[config.mk]
export PLATFORM = asap7
export DESIGN_NAME = display_status_sync
export DESIGN_NICKNAME = d
export VERILOG_FILES = /design/src/rtl/display_pkg.sv /design/src/rtl/vsync_edge_detect.sv /design/src/rtl/display_status_sync.sv
export SDC_FILE = /design/constraint.sdc
export NUM_CORES = 1
export LEC_CHECK = 0
export BUFFER_PORTS_ARGS = -buffer_cell BUFx4_ASAP7_75t_R
export CORE_MARGIN = 1.2
export CORE_UTILIZATION = 25
export CORNER = TC
export DETAILED_ROUTE_END_ITERATION = 8
export HOLD_SLACK_MARGIN = 8.0
export PLACE_DENSITY_LB_ADDON = 0.15
export SYNTH_ARGS = -nofsm -noshare
export SYNTH_HDL_FRONTEND = slang
export SYNTH_SLANG_ARGS = --single-unit
[constraint.sdc]
# times in ps, capacitances in fF
create_clock -name clk -period 550 [get_ports clk]
set_input_delay 110 -clock clk [delete_from_list [all_inputs] [get_ports clk]]
set_output_delay 110 -clock clk [all_outputs]
set_load 0.5 [all_outputs]
[src/rtl/display_pkg.sv]
// Shared display encodings and helpers for the status stage and pixel_gen.
package display_pkg;

    typedef enum logic [1:0] {
        ST_IDLE = 2'b00,
        ST_UP   = 2'b01,
        ST_DOWN = 2'b10,
        ST_DOOR = 2'b11
    } sim_state_t;

    localparam int unsigned BLINK_FRAMES_DEFAULT = 15;
    localparam int unsigned MIN_DWELL_DEFAULT    = 4;

    typedef struct packed {
        logic [7:0] req_floors;
        logic [2:0] current_floor;
        logic       moving;
        logic       dir_up;
        logic       door_open;
    } snapshot_t;

    // A door that is open outranks any motion indication.
    function automatic sim_state_t target_state(input snapshot_t s);
        if (s.door_open)              return ST_DOOR;
        else if (s.moving && s.dir_up) return ST_UP;
        else if (s.moving)             return ST_DOWN;
        else                           return ST_IDLE;
    endfunction

    function automatic logic [7:0] onehot8(input logic [2:0] idx);
        return 8'b1 << idx;
    endfunction

endpackage

[src/rtl/vsync_edge_detect.sv]
// Synchronises the asynchronous active-low vsync and emits a one-cycle
// pulse on its falling edge.
module vsync_edge_detect (
    input  logic clk,
    input  logic reset,
    input  logic vsync_in,
    output logic frame_tick
);

    logic s1_q, s2_q, s3_q;

    // NOTE: non-blocking assignments keep s1->s2->s3 a true shift chain;
    // blocking ones would collapse it into a single flop.
    always_ff @(posedge clk) begin
        if (reset) begin
            s1_q <= 1'b1;
            s2_q <= 1'b1;
            s3_q <= 1'b1;
        end else begin
            s1_q <= vsync_in;
            s2_q <= s1_q;
            s3_q <= s2_q;
        end
    end

    assign frame_tick = s3_q & ~s2_q;

endmodule

[src/rtl/display_status_sync.sv]
// Frame-synchronised status stage: snapshots elevator status once per frame
// and produces the state and floor bitmap consumed by the VGA controller.
module display_status_sync
    import display_pkg::*;
#(
    parameter int unsigned BLINK_FRAMES = BLINK_FRAMES_DEFAULT,
    parameter int unsigned MIN_DWELL    = MIN_DWELL_DEFAULT
) (
    input  logic       clk,
    input  logic       reset,
    input  logic       vsync_in,
    input  logic [7:0] req_floors,
    input  logic [2:0] current_floor,
    input  logic       moving,
    input  logic       dir_up,
    input  logic       door_open,
    output logic [7:0] destination,
    output logic [1:0] sim_state,
    output logic       frame_tick
);

    localparam logic [5:0] BLINK_LAST = 6'(BLINK_FRAMES - 1);
    localparam logic [3:0] DWELL_LAST = 4'(MIN_DWELL - 1);

    sim_state_t state_q, state_d, target;
    logic [3:0] dwell_q, dwell_d;
    logic [5:0] blink_cnt_q, blink_cnt_d;
    logic       blink_on_q, blink_on_d;
    logic [7:0] dest_q, dest_d;
    logic       marker;
    snapshot_t  snap;

    vsync_edge_detect u_edge (
        .clk        (clk),
        .reset      (reset),
        .vsync_in   (vsync_in),
        .frame_tick (frame_tick)
    );

    // Live inputs are only looked at on a tick; the registered outputs
    // below are the shadow copy that holds for the whole frame.
    assign snap = '{req_floors:    req_floors,
                    current_floor: current_floor,
                    moving:        moving,
                    dir_up:        dir_up,
                    door_open:     door_open};

    // NOTE: every signal written here gets a default first, so no path can
    // leave one unassigned and infer a latch.
    always_comb begin
        state_d     = state_q;
        dwell_d     = dwell_q;
        blink_cnt_d = blink_cnt_q;
        blink_on_d  = blink_on_q;
        dest_d      = dest_q;
        target      = target_state(snap);
        marker      = 1'b0;

        if (frame_tick) begin
            if (target != state_q && dwell_q >= DWELL_LAST) begin
                state_d = target;
                dwell_d = '0;
            end else if (dwell_q != 4'hF) begin
                dwell_d = dwell_q + 4'd1;
            end

            if (blink_cnt_q == BLINK_LAST) begin
                blink_cnt_d = '0;
                blink_on_d  = ~blink_on_q;
            end else begin
                blink_cnt_d = blink_cnt_q + 6'd1;
            end

            // Composition follows the state and blink phase entering this frame.
            unique case (state_d)
                ST_UP, ST_DOWN: marker = blink_on_d;
                ST_DOOR:        marker = 1'b1;
                default:        marker = 1'b0;
            endcase
            dest_d = snap.req_floors | (marker ? onehot8(snap.current_floor) : 8'h00);
        end
    end

    always_ff @(posedge clk) begin
        if (reset) begin
            state_q     <= ST_IDLE;
            dwell_q     <= '0;
            blink_cnt_q <= '0;
            blink_on_q  <= 1'b0;
            dest_q      <= '0;
        end else begin
            state_q     <= state_d;
            dwell_q     <= dwell_d;
            blink_cnt_q <= blink_cnt_d;
            blink_on_q  <= blink_on_d;
            dest_q      <= dest_d;
        end
    end

    assign destination = dest_q;
    assign sim_state   = state_q;

endmodule

==> results of run 1 <==
cells in the final DEF (no fill, tap or decap), types with 3 or more instances in the layout:
cell / Yosys / layout
NAND2x1_ASAP7_75t_R: 17 / 17
BUFx2_ASAP7_75t_R: 4 / 3
OR2x2_ASAP7_75t_R: 6 / 6
OA21x2_ASAP7_75t_R: 8 / 8
BUFx4_ASAP7_75t_R: 0 / 27
AO21x1_ASAP7_75t_R: 7 / 7
AND3x1_ASAP7_75t_R: 5 / 5
OR4x1_ASAP7_75t_R: 8 / 8
DFFHQNx1_ASAP7_75t_R: 24 / 24
AND2x2_ASAP7_75t_R: 6 / 6
OAI22x1_ASAP7_75t_R: 8 / 8
OR3x1_ASAP7_75t_R: 4 / 4
NOR2x1_ASAP7_75t_R: 4 / 4
OA211x2_ASAP7_75t_R: 5 / 5
NAND2x2_ASAP7_75t_R: 3 / 3
INVx1_ASAP7_75t_R: 19 / 19
flip-flops by register name, indices dropped and copies added (netlist names):
name,count
u_edge.s3_q,1
sim_state,2
u_edge.s2_q,1
destination,8
blink_on_q,1
blink_cnt_q,6
u_edge.s1_q,1
dwell_q,4
report_power, final:
group	internal (mW)	leakage [nW]	switching (mW)	total (mW)
clock	0.00897	0.341	0.0162	0.0252
sequential	0.0528	5.29	0.00130	0.0541
combinational	0.00818	15.0	0.00641	0.0146
total	0.0700	20.6	0.0239	0.0940
final cells by class:
class / instances / area, sq um
inverters: 22 / 1.05
repair buffers: 27 / 2.76
well taps: 60 / 1.75
multi-input cells: 92 / 9.65
fillers: 333 / 45.7
clock buffers: 4 / 0.335
flip-flops and latches: 24 / 7.00
synthesized netlist by cell type, drive strengths merged:
cell	number
BUF	5
OA211	5
AND3	5
NOR2	4
DFFHQN	24
OR4	8
AOI21	2
OAI21	1
NAND2	20
AND2	6
AND5	1
OA21	8
OR3	4
OR2	6
MAJ	1
AO21	8
OAI22	8
AOI211	1
XNOR2	4
INV	22
worst max-delay path: cells and delay by family, from the launching register on:
| family | cells | cell delay [ps] |
|---|---|---|
| buffers and inverters | 2 | 133 |
| flip-flops | 1 | 75 |
| AND/OR/NAND/NOR | 1 | 42 |
metal layers:
layer,vias up,wire length [microns],global-route usage (%)
M1,526,-,-
M2,623,143,7.71
M3,37,147,6.53
M4,12,27,2.19
M5,0,15,1.55
M6,0,0,0
M7,-,0,0
cells by family after synthesis:
| family | share of synthesized area [%] |
|---|---|
| adder cells (fa/ha/maj) | 0.726 |
| flip-flops | 38.7 |
| buffers and inverters | 7.90 |
| AND/OR/NAND/NOR | 27.9 |
| AO/OA/AOI/OAI | 21.0 |
| XOR/XNOR | 3.71 |
final timing paths:
path / start / end / depth (start not counted)
setup / recovery: u_edge.s2_q / frame_tick / 3
hold / removal: u_edge.s1_q / u_edge.s2_q / 1
setup reg to reg: u_edge.s2_q / blink_cnt_q[1] / 5
hold reg to reg: u_edge.s1_q / u_edge.s2_q / 1
per-stage QoR:
step	cell area, sq um	util, %	worst slack (ps)	hold WS [ps]	cells
global placement	22.2	32.5	199	46.4	225
global route	22.5	33.0	113	49.6	229
CTS	22.5	33.0	129	46.7	229
floorplan	18.1	-	276	45.7	143
detailed placement	22.2	32.5	195	47.6	225
finish	22.5	33.0	134	45.9	229
==> results.sh, run 1 <==
export IMPL_outcome="complete, no violations"
export IMPL_post_cts_setup_buffers=0
export IMPL_setup_tns_final_ps=0
export IMPL_worst_setup_path_type="reg2out"
export IMPL_synth_net_count=160
export IMPL_synth_ff_latch_count=24
export IMPL_final_max_slew_violation_count=0
export IMPL_worst_ir_drop_vdd_v=0.00105
export IMPL_worst_slew_pin_transition_ps=161
export IMPL_rsz0062_at_grt="no"
export IMPL_grt_first_pass_wirelength_microns=568
export IMPL_avgSynthCellArea_sq_um=0.126
export IMPL_clkTransAtPathRegs_ps=43
export IMPL_cp_arrival_ps=306
export IMPL_postCtsResizedCells=0
export IMPL_worstPathCellList="NAND2x2, INVx1, BUFx4"
export IMPL_first_global_vias=1252
export IMPL_cts_inserted_buffers=3
export IMPL_placement_rows=30
export IMPL_route_detailed_wl_per_inst_microns=1.45
export IMPL_max_cap_violations=0
export IMPL_p_total_mw=0.0940
export IMPL_detailed_place_hpwl_microns=261
export IMPL_grt_usage_pct=3.66
export IMPL_netlist_top_cell_by_area="DFFHQNx1_ASAP7_75t_R"
export IMPL_worst_endpoint_required_ps=440
export IMPL_power_density_cell_area_nw_per_um2=4170
export IMPL_clock_tree_from_tritoncts="built"
export IMPL_clkSinkCount=24
export IMPL_dr_total_vias=1198
export IMPL_floorplan_core_area_sq_um=68.2
export IMPL_period_share_pct=75.7
export IMPL_final_min_clock_period_ps=416
export IMPL_final_layout_size_suffix_gt1_share_pct=39.1
export IMPL_report_final_setup_viol=0
export IMPL_clk_insertion_delay_late_ps=50
export IMPL_drtIter0Drc=28
export IMPL_worst_min_path_class="reg2reg"
export IMPL_flow_area_growth_from_synthesis_pct=24.7
export IMPL_syn_area_sq_um=18.1
export IMPL_clk_root_buffer_cell="BUFx2_ASAP7_75t_R"
export IMPL_route_antenna_remaining_nets=0
export IMPL_setup_reg_to_reg_worst_slack_ps=241
export IMPL_synthTopCellsByArea="DFFHQNx1_ASAP7_75t_R, NAND2x1_ASAP7_75t_R, OAI22x1_ASAP7_75t_R"
export IMPL_die_x_microns=10.9
export IMPL_relSlewSlack_pct=49.8
export IMPL_end_kind="output port"
export IMPL_dieArea_sq_um=119
export IMPL_seq_area_frac_synth_pct=38.7
export IMPL_cts_max_level=1
export IMPL_gpl_final_weighted_congestion=0.533
export IMPL_ctsLongestPathBuffers=2
export IMPL_post_cts_hold_buffer_count=0
export IMPL_synth_warnings=1
export IMPL_placement_io_buffers=27
export IMPL_design_final_nets=187
export IMPL_die_height_microns=10.9
export IMPL_max_stage_delay_ps=75
export IMPL_critPathMaxFanout=20
export IMPL_post_detailed_route_drc_marker_count=0
export IMPL_critPathLaunchType="register"
export IMPL_static_leakage_power_nw=20.6
export IMPL_critPathSlowestCell="DFFHQNx1_ASAP7_75t_R"
export IMPL_floorplan_initialDensity_pct=26.5
export IMPL_firstDrtPassIters=3
export IMPL_postSynthCellCount=143
export IMPL_finalHoldViolCount=0
export IMPL_totalWireLength_microns=333
export IMPL_grt_max_degree=21
export IMPL_finClkSkew_ps=4.72
export IMPL_routed_via_density=5.23
export IMPL_floorplan_io_pins=28
export IMPL_cell_variety_after_synth=26
export IMPL_synth_top_area_share_pct=38.7
export IMPL_antenna_diode_count=0
export IMPL_overflow=0
export IMPL_max_freq_ghz=2.40
Power figures use the tool's default switching activity.
==> run 2, diff against run 1 <==
==> constraint.sdc (replaced) <==
# times in ps, capacitances in fF
create_clock -name clk -period 380 [get_ports clk]
set_input_delay 76 -clock clk [delete_from_list [all_inputs] [get_ports clk]]
set_output_delay 76 -clock clk [all_outputs]
set_load 0.5 [all_outputs]
==> run 2 against run 1 <==
Effect of this change:
- clock skew is 0.68 ps lower
- hold slack lost 1.0 ps
- sequential share of layout area about the same
- via count rose by 3.6%
- first-iteration DRC count fell by 86%
- critical path type unchanged
- critical endpoint unchanged
==> results.sh, run 2 (synthesis results as in run 1) <==
export IMPL_outcome="complete, no violations"
export IMPL_antenna_diode_count=0
export IMPL_reg2regPathDepth=5
export IMPL_report_final_setup_viol=0
export IMPL_grt_usage_pct=3.58
export IMPL_route_detailed_wl_per_inst_microns=1.47
export IMPL_post_cts_hold_buffer_count=0
export IMPL_postCtsResizedCells=0
export IMPL_setup_tns_final_ps=0
export IMPL_floorplan_initialDensity_pct=26.5
export IMPL_clock_tree_from_tritoncts="built"
export IMPL_worst_setup_path_type="reg2out"
export IMPL_routed_via_density=5.42
export IMPL_cp_arrival_ps=240
export IMPL_firstDrtPassIters=2
export IMPL_finalHoldViolCount=0
export IMPL_first_global_vias=1251
export IMPL_placement_io_buffers=27
export IMPL_post_cts_setup_buffers=0
export IMPL_worst_min_path_class="reg2reg"
export IMPL_worst_ir_drop_vdd_v=0.00126
export IMPL_utilization_pct=33.0
export IMPL_grt_max_degree=19
export IMPL_mostFrequentLayoutCell="BUFx4_ASAP7_75t_R"
export IMPL_detailroute_wirelength_m3_microns=146
export IMPL_worst_r2r_startpoint="u_edge.s2_q"
export IMPL_critPathLaunchType="register"
export IMPL_largest_register_ff_count=8
export IMPL_final_min_clock_period_ps=316
export IMPL_drtIter0Drc=4
export IMPL_layout_cells_non_filler=229
export IMPL_design_final_nets=188
export IMPL_flow_area_growth_from_synthesis_pct=24.5
export IMPL_clkTransAtPathRegs_ps=40
export IMPL_placement_rows=30
export IMPL_final_max_slew_violation_count=0
export IMPL_dieArea_sq_um=119
export IMPL_worst_endpoint_required_ps=304
export IMPL_dr_total_vias=1241
export IMPL_min_delay_start="u_edge.s1_q"
export IMPL_clk_root_buffer_cell="BUFx2_ASAP7_75t_R"
export IMPL_place_detailed_instances=226
export IMPL_critPathMaxFanout=14
export IMPL_floorplan_core_area_sq_um=68.2
export IMPL_rsz0062_at_grt="no"
export IMPL_nFillCells=325
export IMPL_period_share_pct=83.1
export IMPL_ctsLongestPathBuffers=2
export IMPL_total_routed_wire_length_on_the_m2_layer_microns=143
export IMPL_clkSinkCount=24
export IMPL_final_layout_size_suffix_gt1_share_pct=39.1
export IMPL_max_freq_ghz=3.17
export IMPL_grt_first_pass_wirelength_microns=560
export IMPL_detailed_place_hpwl_microns=270
export IMPL_post_detailed_route_drc_marker_count=0
export IMPL_static_leakage_power_nw=20.6
export IMPL_die_x_microns=10.9
export IMPL_end_kind="output port"
export IMPL_cts_max_level=1
export IMPL_floorplan_io_pins=28
export IMPL_relSlewSlack_pct=81.4
export IMPL_gpl_final_weighted_congestion=0.528
export IMPL_totalWireLength_microns=336
export IMPL_finClkSkew_ps=4.04
export IMPL_critical_path_startpoint="u_edge.s2_q"
export IMPL_cts_inserted_buffers=3
export IMPL_clk_insertion_delay_late_ps=49
export IMPL_route_antenna_remaining_nets=0
export IMPL_min_delay_path_depth=1
export IMPL_die_height_microns=10.9
export IMPL_overflow=0
export IMPL_layout_cells_most_common_list="BUFx4_ASAP7_75t_R, DFFHQNx1_ASAP7_75t_R, INVx1_ASAP7_75t_R"
export IMPL_wl_m4_microns=34
export IMPL_power_density_cell_area_nw_per_um2=5780
export IMPL_worst_slew_pin_transition_ps=59.6
export IMPL_max_cap_violations=0
run 2: cell types whose count changed in the layout (fill, tap and decap cells not counted):
cell	previous run	this run
BUFx4f_ASAP7_75t_R	1	0
BUFx3_ASAP7_75t_R	0	1
run 2: final cells by class:
type	count	area, sq um	share of cell area [%]
Clock buffer	3	0.219	0.972
Inverter	22	1.05	4.66
Multi-Input combinational cell	92	9.65	42.9
Sequential cell	24	7.00	31.1
Tap cell	60	1.75	7.77
Timing Repair Buffer	28	2.84	12.6
run 2: worst paths after layout:
path               endpoint  slack, ps
min reg2reg     u_edge.s2_q         45
max reg2reg  destination[4]        120
min             u_edge.s2_q         45
max              frame_tick         64
run 2: worst max-delay path, stage by stage (launching register included):
cell and delay, ps:
DFFHQNx1_ASAP7_75t_R 76, NAND2x2_ASAP7_75t_R 43, INVx1_ASAP7_75t_R 33, BUFx4_ASAP7_75t_R 37
run 2: report_power, final:
part	total (mW)	internal [mW]	switching, mW	leakage [nW]
clock network	0.0304	0.00830	0.0221	0.205
logic	0.0212	0.0119	0.00924	15.1
registers	0.0784	0.0765	0.00190	5.29
total	0.130	0.0967	0.0333	20.6
run 2: layer usage:
metal,track usage [%],vias up,part of all wire (%)
M1,-,526,-
M4,1.93,12,10
M7,0,-,0
M6,0,0,0
M3,6.48,62,43
M5,1.55,0,3.6
M2,7.61,641,43
run 2: stage by stage:
step / instance area, sq um / hold WS, ps / power [mW] / setup slack, ps
floorplan: 18.1 / 45.7 / 0.0948 / 140
global placement: 22.3 / 46.1 / 0.103 / 119
detailed placement: 22.3 / 46.9 / 0.103 / 121
CTS: 22.5 / 45.5 / 0.131 / 62.9
global route: 22.5 / 46.7 / 0.134 / 49.8
finish: 22.5 / 44.9 / 0.130 / 64.3
==> run 3, diff against run 2 <==
--- a/config.mk
+++ b/config.mk
@@ -5,6 +5,7 @@
 export SDC_FILE = /design/constraint.sdc
 export NUM_CORES = 1
 export LEC_CHECK = 0
+export ABC_AREA = 1
 export BUFFER_PORTS_ARGS = -buffer_cell BUFx4_ASAP7_75t_R
 export CORE_MARGIN = 1.2
 export CORE_UTILIZATION = 25
==> constraint.sdc (replaced) <==
# times in ps, capacitances in fF
create_clock -name clk -period 285 [get_ports clk]
set_input_delay 57 -clock clk [delete_from_list [all_inputs] [get_ports clk]]
set_output_delay 57 -clock clk [all_outputs]
set_load 0.5 [all_outputs]
==> run 3 against run 2 <==
Effect of this change:
- clock power up 61%
- first-iteration DRC count rose to 3.5 times the previous value
- synthesized area up 13%
- clock-buffer cell count up 1
- largest cell class unchanged
- final cell count up 14%
==> results.sh, run 3 <==
export IMPL_ctsLongestPathBuffers=2
export IMPL_critical_path_endpoint="destination[5]"
export IMPL_yosys_most_used_dff="DFFHQNx1_ASAP7_75t_R"
export IMPL_utilization_pct=32.6
export IMPL_drtIter0Drc=14
export IMPL_route_detailed_wl_per_inst_microns=1.36
export IMPL_netlist_top_cell_by_area="DFFHQNx1_ASAP7_75t_R"
export IMPL_dieArea_sq_um=130
export IMPL_largest_register_ff_count=8
export IMPL_cts_max_level=1
export IMPL_cp_num_buf_inv=1
export IMPL_synth_ff_latch_count=24
export IMPL_floorplan_io_pins=28
export IMPL_postCtsResizedCells=0
export IMPL_die_x_microns=11.4
export IMPL_finalHoldViolCount=0
export IMPL_totalWireLength_microns=356
export IMPL_clkTransAtPathRegs_ps=43
export IMPL_synthTopCellsByArea="DFFHQNx1_ASAP7_75t_R, AOI21x1_ASAP7_75t_R, NAND2x1_ASAP7_75t_R"
export IMPL_first_global_vias=1306
export IMPL_crit_reg2reg_capture="destination[5]"
export IMPL_placement_io_buffers=27
export IMPL_sequential_cell_area_sq_um=7.00
export IMPL_critical_path_startpoint="dwell_q[1]"
export IMPL_worstPathCellList="NOR2x2, BUFx3, NOR3x1, NOR2x2, NOR2x1, OAI21x1, NAND2x1, AOI21x1"
export IMPL_final_max_slew_violation_count=0
export IMPL_cp_arrival_ps=303
export IMPL_layout_cells_most_common_list="BUFx4_ASAP7_75t_R, INVx1_ASAP7_75t_R, DFFHQNx1_ASAP7_75t_R"
export IMPL_worst_endpoint_required_ps=323
export IMPL_grt_first_pass_wirelength_microns=604
export IMPL_route_antenna_remaining_nets=0
export IMPL_static_leakage_power_nw=22.0
export IMPL_post_cts_hold_buffer_count=0
export IMPL_worst_r2r_startpoint="dwell_q[1]"
export IMPL_post_synth_top_count_cell="INVx1_ASAP7_75t_R"
export IMPL_period_share_pct=92.9
export IMPL_multi_input_area_sq_um=11.7
export IMPL_finClkSkew_ps=4.13
export IMPL_antenna_diode_count=0
export IMPL_synth_net_count=181
export IMPL_clock_tree_from_tritoncts="built"
export IMPL_place_ws_ps=22.0
export IMPL_seq_area_frac_synth_pct=34.4
export IMPL_worst_setup_path_type="reg2reg"
export IMPL_synth_warnings=1
export IMPL_max_stage_delay_ps=76
export IMPL_reg2regPathDepth=8
export IMPL_worst_ir_drop_vdd_v=0.00139
export IMPL_setup_tns_final_ps=0
export IMPL_postSynthCellCount=164
export IMPL_critPathLaunchType="register"
export IMPL_gpl_final_weighted_congestion=0.523
export IMPL_worst_slew_pin_transition_ps=83.4
export IMPL_clkSinkCount=24
export IMPL_report_final_setup_viol=0
export IMPL_placement_rows=32
export IMPL_max_freq_ghz=3.78
export IMPL_placed_cell_area_sq_um=24.9
export IMPL_floorplan_initialDensity_pct=26.3
export IMPL_nFillCells=401
export IMPL_crit_family="simple AND/OR/NAND/NOR gates"
export IMPL_final_layout_size_suffix_gt1_share_pct=30.5
export IMPL_detailed_place_hpwl_microns=282
export IMPL_cts_inserted_buffers=3
export IMPL_clk_insertion_delay_late_ps=50
export IMPL_dr_total_vias=1326
export IMPL_post_synth_most_frequent_cells="INVx1_ASAP7_75t_R, DFFHQNx1_ASAP7_75t_R, NAND2x1_ASAP7_75t_R, AOI21x1_ASAP7_75t_R, NOR2x1_ASAP7_75t_R"
export IMPL_power_density_cell_area_nw_per_um2=7530
export IMPL_relSlewSlack_pct=73.9
export IMPL_routed_via_density=5.08
export IMPL_cp_depth=8
export IMPL_overflow=0
export IMPL_end_kind="register"
export IMPL_post_cts_setup_buffers=0
export IMPL_floorplan_core_area_sq_um=77.4
export IMPL_post_detailed_route_drc_marker_count=0
export IMPL_firstDrtPassIters=4
export IMPL_synth_top_area_share_pct=34.4
export IMPL_grt_usage_pct=3.53
export IMPL_synthArstFlopShare_pct=0
export IMPL_avgSynthCellArea_sq_um=0.124
export IMPL_mostFrequentLayoutCell="BUFx4_ASAP7_75t_R"
export IMPL_final_min_clock_period_ps=265
export IMPL_worst_min_path_class="in2reg"
export IMPL_design_final_nets=215
export IMPL_flow_area_growth_from_synthesis_pct=24.2
export IMPL_critPathMaxFanout=8
export IMPL_worst_slack_ps=20.3
export IMPL_rsz0062_at_grt="no"
export IMPL_grt_max_degree=15
export IMPL_clk_root_buffer_cell="BUFx2_ASAP7_75t_R"
export IMPL_setup_reg_to_reg_worst_slack_ps=20
export IMPL_stdcell_area_sq_um=25.3
export IMPL_die_height_microns=11.4
export IMPL_max_cap_violations=0
export IMPL_cell_variety_after_synth=21
export IMPL_crit_path_frequent_cell="NOR2x2_ASAP7_75t_R"
export IMPL_critPathSlowestCell="DFFHQNx1_ASAP7_75t_R"
export IMPL_outcome="complete, no violations"
export IMPL_syn_area_sq_um=20.4
run 3: cell count changes after synthesis, moves of 6 or more:
cell / previous run / this run
NOR2x1_ASAP7_75t_R: 4 / 16
AOI21x1_ASAP7_75t_R: 2 / 16
AND3x1_ASAP7_75t_R: 5 / 11
INVx1_ASAP7_75t_R: 19 / 26
NOR2x2_ASAP7_75t_R: 0 / 7
OAI22x1_ASAP7_75t_R: 8 / 0
OR4x1_ASAP7_75t_R: 8 / 0
XOR2x2_ASAP7_75t_R: 0 / 6
run 3: routing by layer:
| layer | vias to the layer above | global-route usage, % | wire length (microns) |
|---|---|---|---|
| M1 | 585 | - | - |
| M2 | 683 | 7.66 | 155 |
| M3 | 41 | 6.33 | 156 |
| M4 | 17 | 1.97 | 29 |
| M5 | 0 | 1.36 | 14 |
| M6 | 0 | 0 | 0 |
| M7 | - | 0 | 0 |
run 3: through the flow:
stage               power (mW)  instances  hold WS (ps)
floorplan                0.133        164          45.7
global placement         0.147        257          48.3
detailed placement       0.146        257          47.2
CTS                      0.192        261          26.4
global route             0.197        261          25.2
finish                   0.190        261          27.9
run 3: cells by family (layout without fill, tap and decap cells):
kind of cell              count (synthesis)  after routing  share of synthesized area, %
AOI/OAI and AO/OA                        39             39                          20.3
xor gates and xnor gates                  7              7                          5.52
buffers and inverters                    30             63                          8.17
DFF                                      24             24                          34.4
and+or+nand+nor                          64             64                          31.6
run 3: layout make-up:
cell class / count / area share, %
Timing Repair Buffer: 32 / 12.6
Clock buffer: 4 / 1.33
Tap cell: 64 / 7.38
Sequential cell: 24 / 27.7
Inverter: 27 / 4.73
Multi-Input combinational cell: 110 / 46.3
run 3: worst min path at each step:
stage | start | to | slack (ps) | cells past startpoint
after global routing | req_floors[7] | destination[7] | 25 | 3
after floorplan | u_edge.s1_q | u_edge.s2_q | 46 | 1
final | req_floors[2] | destination[2] | 28 | 3
after detailed placement | u_edge.s1_q | u_edge.s2_q | 47 | 1
after global placement | u_edge.s1_q | u_edge.s2_q | 48 | 1
after CTS | req_floors[2] | destination[2] | 26 | 3
run 3: worst min-delay path: stages:
cell                 delay, ps
BUFx4_ASAP7_75t_R           22
NOR2x1_ASAP7_75t_R          11
AOI21x1_ASAP7_75t_R         10
run 3: where the power goes:
group          leakage [nW]  switching [mW]  internal [mW]
Sequential             5.31         0.00238          0.103
Combinational          16.3          0.0177         0.0183
Clock                 0.341          0.0317         0.0173
